**src/rtl/bus_dma_master.sv**
```systemverilog
// ---------------------------------------------------------------------------
// bus_dma_master
//
// Purpose:
//   A second initiator on the CPU memory bus. It copies a block of words from
//   one address range to another without CPU involvement. Bus ownership comes
//   from an external arbiter through bus_req/bus_gnt. The top level muxes this
//   block's mem_addr/mem_cmd/out onto the bus while bus_gnt is high.
//   Each word is a three-cycle sequence: RD0 and RD1 present the read address,
//   and WR writes the captured word. Addresses wrap modulo 2**AW.
//
// Optional feature (compile-time macro DMA_FILL_EN):
//   When DMA_FILL_EN is defined, the fill input is latched at start. In fill
//   mode the read phase is skipped. The destination range is written with
//   src_addr zero-extended to DW bits, at one word per cycle.
//   When DMA_FILL_EN is not defined, fill is ignored and every transfer is a copy.
//
// Ports:
//   clk       in   1      system clock, all state changes on posedge
//   reset_n   in   1      asynchronous active-low reset
//   start     in   1      one-cycle pulse; latches src/dst/len; honoured in IDLE only
//   src_addr  in   AW     first source word address (fill word in fill mode)
//   dst_addr  in   AW     first destination word address
//   len       in   LEN_W  number of words to move (0 = complete immediately)
//   fill      in   1      fill mode select (only with DMA_FILL_EN)
//   bus_gnt   in   1      arbiter grant, high = this block owns the bus
//   in        in   DW     bus read data, valid one cycle after MREAD address
//   bus_req   out  1      bus ownership request
//   mem_addr  out  AW     bus address
//   mem_cmd   out  2      00 none, 01 MREAD, 10 MWRITE
//   out       out  DW     bus write data
//   busy      out  1      transfer in progress
//   done      out  1      one-cycle pulse at completion
// ---------------------------------------------------------------------------
module bus_dma_master #(
    parameter int AW    = 9,
    parameter int DW    = 16,
    parameter int LEN_W = 8
) (
    input  logic             clk,
    input  logic             reset_n,
    input  logic             start,
    input  logic [AW-1:0]    src_addr,
    input  logic [AW-1:0]    dst_addr,
    input  logic [LEN_W-1:0] len,
    input  logic             fill,
    input  logic             bus_gnt,
    input  logic [DW-1:0]    in,
    output logic             bus_req,
    output logic [AW-1:0]    mem_addr,
    output logic [1:0]       mem_cmd,
    output logic [DW-1:0]    out,
    output logic             busy,
    output logic             done
);

    localparam logic [1:0] CMD_NONE  = 2'b00;
    localparam logic [1:0] CMD_READ  = 2'b01;
    localparam logic [1:0] CMD_WRITE = 2'b10;

    typedef enum logic [2:0] {
        IDLE,
        REQ,
        RD0,
        RD1,
        WR,
        DONE
    } state_t;

    state_t state;
    state_t next_state;

    logic [AW-1:0]    sa;
    logic [AW-1:0]    da;
    logic [LEN_W-1:0] cnt;
    logic [DW-1:0]    data_reg;
    logic             fill_mode;
    logic             last_word;

    // cnt still holds the count of words left, including the one in WR.
    assign last_word = (cnt == LEN_W'(1));

`ifdef DMA_FILL_EN
    logic [DW-1:0] fill_word;

    assign fill_word = {{(DW-AW){1'b0}}, src_addr};

    // The fill mode is latched together with the other transfer parameters.
    // A start while busy therefore cannot change it mid-transfer.
    always_ff @(posedge clk or negedge reset_n) begin
        if (!reset_n) begin
            fill_mode <= 1'b0;
        end else if (state == IDLE && start) begin
            fill_mode <= fill;
        end
    end
`else
    logic unused_fill;

    assign unused_fill = fill;
    assign fill_mode   = 1'b0;
`endif

    // State register.
    always_ff @(posedge clk or negedge reset_n) begin
        if (!reset_n) begin
            state <= IDLE;
        end else begin
            state <= next_state;
        end
    end

    // Transfer datapath. The parameters are latched only in IDLE, so a start
    // pulse during a transfer leaves them untouched. Both pointers advance at
    // the end of every WR and wrap naturally at AW bits.
    always_ff @(posedge clk or negedge reset_n) begin
        if (!reset_n) begin
            sa       <= '0;
            da       <= '0;
            cnt      <= '0;
            data_reg <= '0;
        end else begin
            case (state)
                IDLE: begin
                    if (start) begin
                        sa  <= src_addr;
                        da  <= dst_addr;
                        cnt <= len;
`ifdef DMA_FILL_EN
                        data_reg <= fill_word;
`endif
                    end
                end
                RD1: begin
                    data_reg <= in;
                end
                WR: begin
                    sa  <= sa + 1'b1;
                    da  <= da + 1'b1;
                    cnt <= cnt - 1'b1;
                end
                default: begin
                end
            endcase
        end
    end

    // Next state and bus outputs. bus_gnt is looked at only in REQ and on
    // leaving WR, so a word that has started always runs to its write. When
    // the grant is gone after a word, the FSM falls back to REQ and keeps
    // requesting.
    always_comb begin
        next_state = state;
        bus_req    = 1'b0;
        mem_cmd    = CMD_NONE;
        mem_addr   = '0;
        out        = '0;
        busy       = 1'b0;
        done       = 1'b0;

        case (state)
            IDLE: begin
                if (start) begin
                    next_state = (len == '0) ? DONE : REQ;
                end
            end
            REQ: begin
                bus_req = 1'b1;
                busy    = 1'b1;
                if (bus_gnt) begin
                    next_state = fill_mode ? WR : RD0;
                end
            end
            RD0: begin
                bus_req    = 1'b1;
                busy       = 1'b1;
                mem_cmd    = CMD_READ;
                mem_addr   = sa;
                next_state = RD1;
            end
            RD1: begin
                bus_req    = 1'b1;
                busy       = 1'b1;
                mem_cmd    = CMD_READ;
                mem_addr   = sa;
                next_state = WR;
            end
            WR: begin
                bus_req  = 1'b1;
                busy     = 1'b1;
                mem_cmd  = CMD_WRITE;
                mem_addr = da;
                out      = data_reg;
                if (last_word) begin
                    next_state = DONE;
                end else if (bus_gnt) begin
                    next_state = fill_mode ? WR : RD0;
                end else begin
                    next_state = REQ;
                end
            end
            DONE: begin
                done       = 1'b1;
                next_state = IDLE;
            end
            default: begin
                next_state = IDLE;
            end
        endcase
    end

endmodule
```
**config.mk**
```make
export PLATFORM = ihp-sg13g2
export DESIGN_NAME = bus_dma_master
export DESIGN_NICKNAME = d
export VERILOG_FILES = /design/src/rtl/bus_dma_master.sv
export SDC_FILE = /design/constraint.sdc
export NUM_CORES = 1
export LEC_CHECK = 0
export ABC_AREA = 1
export BUFFER_PORTS_ARGS = -buffer_cell sg13g2_buf_2
export CORE_UTILIZATION = 50
export CTS_CLUSTER_DIAMETER = 150
export DETAILED_ROUTE_END_ITERATION = 12
export GPL_ROUTABILITY_DRIVEN = 1
export GPL_TIMING_DRIVEN = 1
export PLACE_DENSITY_LB_ADDON = 0.3
export SLEW_MARGIN = 30
export SYNTH_ARGS = -nofsm -noshare
export SYNTH_HDL_FRONTEND = slang
export SYNTH_SLANG_ARGS = --single-unit
```
**constraint.sdc**
```tcl
create_clock -name clk -period 2.73 [get_ports clk]
set_input_delay 0.1365 -clock clk [delete_from_list [all_inputs] [get_ports clk]]
set_output_delay 0.1365 -clock clk [all_outputs]
set_load 0.1 [all_outputs]
```
==> results.md, run 1 <==
- Leakage: 255 nW
- Row cnt: 25
- R2R cell count: 8
- Clk network pwr share: 8.4%
- DR vias/cell: 5.82
- CTS sink count: 45
- Worst slew pin tran: 237 ps
- CP delay by family, top: buffers and inverters
- Tap cells: 0
- Final Critical Period: 2010 ps
- Fin Clk Skew: 4.40 ps
- Sw Ratio: 39.3%
- Vias in the first global route: 2428
- Drt total wl: 9520 um
- WL Metal4: 144 um
- Ant diodes: 0
- # DRC: 0
- Hpwl dp: 7730 um
- Initial Util: 51.4%
- 1st-pass router iterations: 4
- CP Cell Sequence: buf_1, inv_1, nor2_2, inv_2, buf_1, buf_1, nor2b_1, buf_2
- Post-synth top area cell: dfrbpq_1
- Worst Setup Start Kind: flop
- TritonCTS Buffers: 9
- Setup crit end kind: output port
- Slowest cell on crit path: dfrbpq_1
- # resized after CTS: 0
- DR WL/cell: 23.6 um
- Leading cell types in the layout, fill and taps excluded: 75 x buf_2, 45 x dfrbpq_1, 42 x o21ai_1
- Worst setup margin: 718 ps
- Highest Clock Rate: 497 MHz
- Worst path arrival time: 1880 ps
- Hold Path Depth: 2
- Clock Path Buffers: 2
- Grt ovf: 0
- Final Hold Vio Count: 0
- DRT antenna net count: 0
- Share of layout cells above drive strength 1: 25.1%
- FF+latch count, synth: 45
- Fill count: 507
- Reg clk slew, reported paths: 50 ps
- HP Class: input pin to flop
- Dominant cells by area after synthesis: dfrbpq_1 47%, o21ai_1 8.1%, mux2_1 6.2%
- Clock latency on the worst-skew pair: 230 ps
- Number of flip-flops in the largest register: 16
- Top Metal Used: Metal4
- Status: completed
- Metal3 wire len: 4180 um
- Top cell type's share of synthesized area: 47.0%
- I/O pins: 77
- DRT iter0 DRCs: 149
- CP Max Fanout: 8
- Most frequent CP cell: buf_1
- Post-Syn Nets: 354
- Yosys warnings: 1
- TritonCTS clock tree: built
- Max VDD drop: 0.00622 V
- Setup violations, final: 0
- Wire length of the first global-routing pass: 14900 um
- Via Count: 2345
- Slew margin rel.: 90.5%
- Largest net degree at the start of global routing: 9
- Fin crit share: 73.7%
- Critical Path RT: 2590 ps
- Mean Syn Cell Area: 15.3 um2
- Buf/Inv on CP: 6
- Most common cell after layout, fill and taps aside: buf_2
- Initial antenna violation count: 0
- RSZ-0062 raised after global routing: no
- Sequential power share: 46.5%
- Port Buffers: 75
- Critical path depth: 8
- Net Sw Power: 0.00124 W
- GRT Total Usage: 7.62%
- Worst setup path class: flop to output port
- Layout net count: 449
- Max-fanout violation count: 0
- Post-Place Worst Slack: 972 ps
- CTS H-tree depth: 3
- Post-CTS Setup Inserts: 0
- Internal power: 0.00191 W
- Clock Root Buffer: buf_4
- Die width: 132 um
- Core area: 9120 um2
- Hold Buf Count CTS: 0
- GP Congestion: 0.542
- Logic pwr share: 45.1%
- Synth Instances: 307
- Setup TNS: 0 ps
- WL Metal2: 5200 um
- Die area: 17400 um2
- Worst path max stage delay: 260 ps
- PD cells: 574 nW/um2
- DIE HEIGHT: 132 um
- R2R Setup Slk: 1030 ps
- Synth-to-Final Area Change: 17.0%
- # Max-Cap Violations: 0
- Sequential fraction of the synthesis area: 47.0%
- Final Max Tran Viols: 0
- Distinct cells, synth: 27
- Post-synthesis cell area: 4690 um2
cells in the mapped netlist:
| library cell | count |
|---|---|
| mux2_1 | 16 |
| nor2_2 | 5 |
| nor2b_2 | 1 |
| a22oi_1 | 14 |
| nor2b_1 | 17 |
| nand3b_1 | 1 |
| nand2b_1 | 10 |
| nand2_1 | 38 |
| nor3_1 | 4 |
| buf_2 | 2 |
| buf_1 | 6 |
| buf_8 | 4 |
| inv_1 | 35 |
| nand3_1 | 11 |
| xnor2_1 | 1 |
| nor2_1 | 10 |
| dfrbpq_1 | 45 |
| a21o_1 | 5 |
| o21ai_1 | 42 |
| inv_2 | 3 |
| nand2b_2 | 1 |
| buf_4 | 4 |
| nand4_1 | 2 |
| nor3_2 | 3 |
| nand2_2 | 4 |
| nor4_1 | 5 |
| a21oi_1 | 18 |
power by group through the flow:
stage | sequential [W] | combinational [W] | clock [W]
2_1_floorplan | 0.00143 | 0.00119 | 0
3_3_place_gp | 0.00147 | 0.00139 | 0
3_5_place_dp | 0.00147 | 0.00142 | 0
4_1_cts | 0.00147 | 0.00142 | 0.000269
5_1_grt | 0.00149 | 0.00153 | 0.000295
6_report | 0.00146 | 0.00142 | 0.000263
worst paths after layout:
path	to	start
hold / removal	data_reg[0]	in[0]
setup / recovery	out[9]	state[2]
max in group asynchronous	data_reg[13]	reset_n
setup reg to reg	sa[6]	state[2]
min in group asynchronous	data_reg[11]	reset_n
hold reg to reg	da[2]	da[2]
per-layer routing:
layer	global-route usage, %	vias up
Metal3	11.8	33
Metal2	19.5	1056
Metal4	0.108	0
Metal5	0	-
Metal1	-	1256
worst reg2reg max path, delay by kind of cell (launching register included):
| kind | cells | stage delay [ps] |
|---|---|---|
| flops | 1 | 260 |
| compound gates | 2 | 120 |
| simple gates | 3 | 590 |
| buf+inv | 3 | 610 |
layout make-up:
type                       count  area, um2  area share [%]
sequential                    45       2200            40.2
multi-input combinational    208       2060            37.5
clock inverter                 3       16.3           0.298
timing repair buffer         100        862            15.7
clock buffer                   9        131            2.38
inverter                      38        212            3.87
through the flow:
stage	cells	hold slack [ps]	instance area, um2	util [%]	power, W
after floorplan	307	234	4690	-	0.00263
after global placement	391	287	5340	58.5	0.00286
after detailed placement	391	286	5340	58.5	0.00289
after CTS	403	86.5	5480	60.1	0.00315
after global routing	403	74.8	5480	60.1	0.00332
final	403	95.6	5480	60.1	0.00315
logic make-up after synthesis:
logic type / Yosys count / share of synthesized area [%]
multiplexers: 16 / 6.19
AND/OR/NAND/NOR: 112 / 21.2
AO/OA/AOI/OAI: 79 / 16.2
XOR/XNOR: 1 / 0.310
flip-flops: 45 / 47.0
buffers and inverters: 54 / 9.10
No activity file was read; power rests on OpenSTA's default activity.
==> run 2, diff against run 1 <==
Settings changed: CORE_UTILIZATION 50 to 48.
Clock period 2.73 ns to 1.65 ns, I/O delays scaled along.
==> run 2 against run 1 <==
  * Sequential share of layout area down 4.6 points
  * Register-to-register slack got worse by 740 ps
  * Critical path depth decreased by 2
  * Clock-buffer cell count did not move
  * Worst setup slack worse by 590 ps
  * Critical endpoint is now mem_addr[3]
==> results.md, run 2 (synthesis results as in run 1) <==
- I/O pins: 77 (unchanged)
- R2R cell count: 6 (-2)
- Most common cell after layout, fill and taps aside: buf_2
- Final Max Tran Viols: 0 (unchanged)
- DRT antenna net count: 0 (unchanged)
- Slew margin rel.: 90.8% (+0.29 points)
- Drt total wl: 9690 um (+1.8%)
- Leakage: 250 nW (-1.7%)
- Clock Root Buffer: buf_4
- Fin Clk Skew: 6.16 ps (+1.76 ps)
- Internal power: 0.00344 W (+80%)
- Reg clk slew, reported paths: 40 ps (about the same)
- Post-Place Worst Slack: 325 ps (-647 ps)
- Clock Path Buffers: 2 (unchanged)
- Via Count: 2399 (+2.3%)
- FF+latch area: 2200 um2 (unchanged)
- Final Hold Vio Count: 0 (unchanged)
- Net Sw Power: 0.00209 W (+69%)
- Grt ovf: 0 (unchanged)
- Fill count: 457 (-9.9%)
- Setup violations, final: 0 (unchanged)
- Ant diodes: 0 (unchanged)
- GP Congestion: 0.544 (+0.46%)
- Worst setup margin: 125 ps (-593 ps)
- RSZ-0062 raised after global routing: no
- Worst Setup Start Kind: flop
- GRT Total Usage: 7.55% (-0.073 points)
- CTS sink count: 45 (unchanged)
- Clock latency on the worst-skew pair: 230 ps (about the same)
- TritonCTS Buffers: 9 (unchanged)
- Port Buffers: 75 (unchanged)
- WL Metal2: 5030 um (-3.3%)
- Max VDD drop: 0.00762 V (+23%)
- Setup crit end kind: output port
- Worst path arrival time: 1440 ps (-440 ps)
- Status: completed
- Die area: 17900 um2 (+3.0%)
- Vias in the first global route: 2482 (+2.2%)
- Initial Util: 50.4% (-1.0 points)
- TritonCTS clock tree: built
- PD cells: 895 nW/um2 (+56%)
- Wire length of the first global-routing pass: 15200 um (+1.7%)
- Clk network pwr share: 7.8% (-0.6 points)
- Max-fanout violation count: 0 (unchanged)
- Area taken by multi-input logic gates: 2060 um2 (unchanged)
- Worst slew pin tran: 230 ps (-7.21 ps)
- Layout net count: 454 (+1.1%)
- Fin crit share: 92.4%
- Die width: 134 um (+1.5%)
- Largest net degree at the start of global routing: 9 (unchanged)
- Number of flip-flops in the largest register: 16 (unchanged)
- # resized after CTS: 0 (unchanged)
- Tap cells: 0 (unchanged)
- Worst setup path class: flop to output port
- Setup TNS: 0 ps (unchanged)
- Share of layout cells above drive strength 1: 25.7% (+0.67 points)
- WL Metal4: 298 um (+110%)
- Highest Clock Rate: 656 MHz
- DIE HEIGHT: 134 um (+1.5%)
- CTS H-tree depth: 3 (unchanged)
- # Max-Cap Violations: 0 (unchanged)
- Sw Ratio: 37.8% (-1.5 points)
- Final Critical Period: 1530 ps
- Synth-to-Final Area Change: 31.9%
- Leading cell types in the layout, fill and taps excluded: 59 x buf_2, 45 x dfrbpq_1, 42 x o21ai_1
- CP Max Fanout: 8 (unchanged)
- Critical Path RT: 1570 ps (-1020 ps)
- HP Class: input pin to asynchronous set/reset pin
- Initial antenna violation count: 0 (unchanged)
- Row cnt: 25 (unchanged)
- Logic pwr share: 48.4% (+3.3 points)
- Core area: 9300 um2 (+2.0%)
- DR WL/cell: 23.7 um (+0.51%)
- # DRC: 0 (unchanged)
- DRT iter0 DRCs: 227 (+52%)
- Sequential power share: 43.8% (-2.7 points)
- Top Metal Used: Metal4
- 1st-pass router iterations: 4 (unchanged)
- DR vias/cell: 5.88 (+1.0%)
- Hpwl dp: 8070 um (+4.3%)
- Metal3 wire len: 4360 um (+4.5%)
[run 2: final timing paths]
kind	from	endpoint	slack, ps
max reg2reg	state[2]	state[1]	290
min	reset_n	data_reg[12]	40
max in group asynchronous	reset_n	state[2]	1090
max	state[2]	mem_addr[3]	120
min in group clk	src_addr[0]	sa[0]	40
min reg2reg	cnt[7]	cnt[7]	300
[run 2: metal layers]
layer | GRT usage, % | vias to the layer above
Metal2 | 19.1 | 1077
Metal5 | 0 | -
Metal1 | - | 1264
Metal4 | 0 | 0
Metal3 | 11.9 | 58
[run 2: stage by stage]
step	instances	total power [W]	area [um2]	hold WS [ps]	util (%)
CTS	407	0.00554	6170	29.1	66.4
floorplan	307	0.00440	4710	180	-
global placement	395	0.00503	6020	267	64.8
detailed placement	395	0.00510	6020	268	64.8
finish	408	0.00554	6190	39.7	66.5
global route	408	0.00582	6190	22.5	66.5
[run 2: cell type report]
cell class / count / share of cell area, %
sequential: 45 / 35.6
multi-input combinational: 208 / 33.3
inverter: 38 / 3.46
timing repair buffer: 105 / 25.3
clock buffer: 9 / 2.11
clock inverter: 3 / 0.264
[run 2: critical path, cell delays in order (launching register included)]
cell      delay (ps)
dfrbpq_1         260
inv_1            150
nor2_2           180
buf_1            210
nand2_1          100
o21ai_1           70
buf_2            250
[run 2: power by group through the flow]
stage          sequential (W)  clock (W)  combinational, W
2_1_floorplan         0.00237          0           0.00203
3_3_place_gp          0.00243          0           0.00260
3_5_place_dp          0.00243          0           0.00267
4_1_cts               0.00242   0.000448           0.00266
5_1_grt               0.00247   0.000483           0.00287
6_report              0.00242   0.000435           0.00268
[run 2: what timing repair did]
| item | in CTS | in global routing |
|---|---|---|
| setup buffers | 0 | 1 |
| setup endpoints to repair | 0 | 2 |
| hold buffers | 0 | 0 |
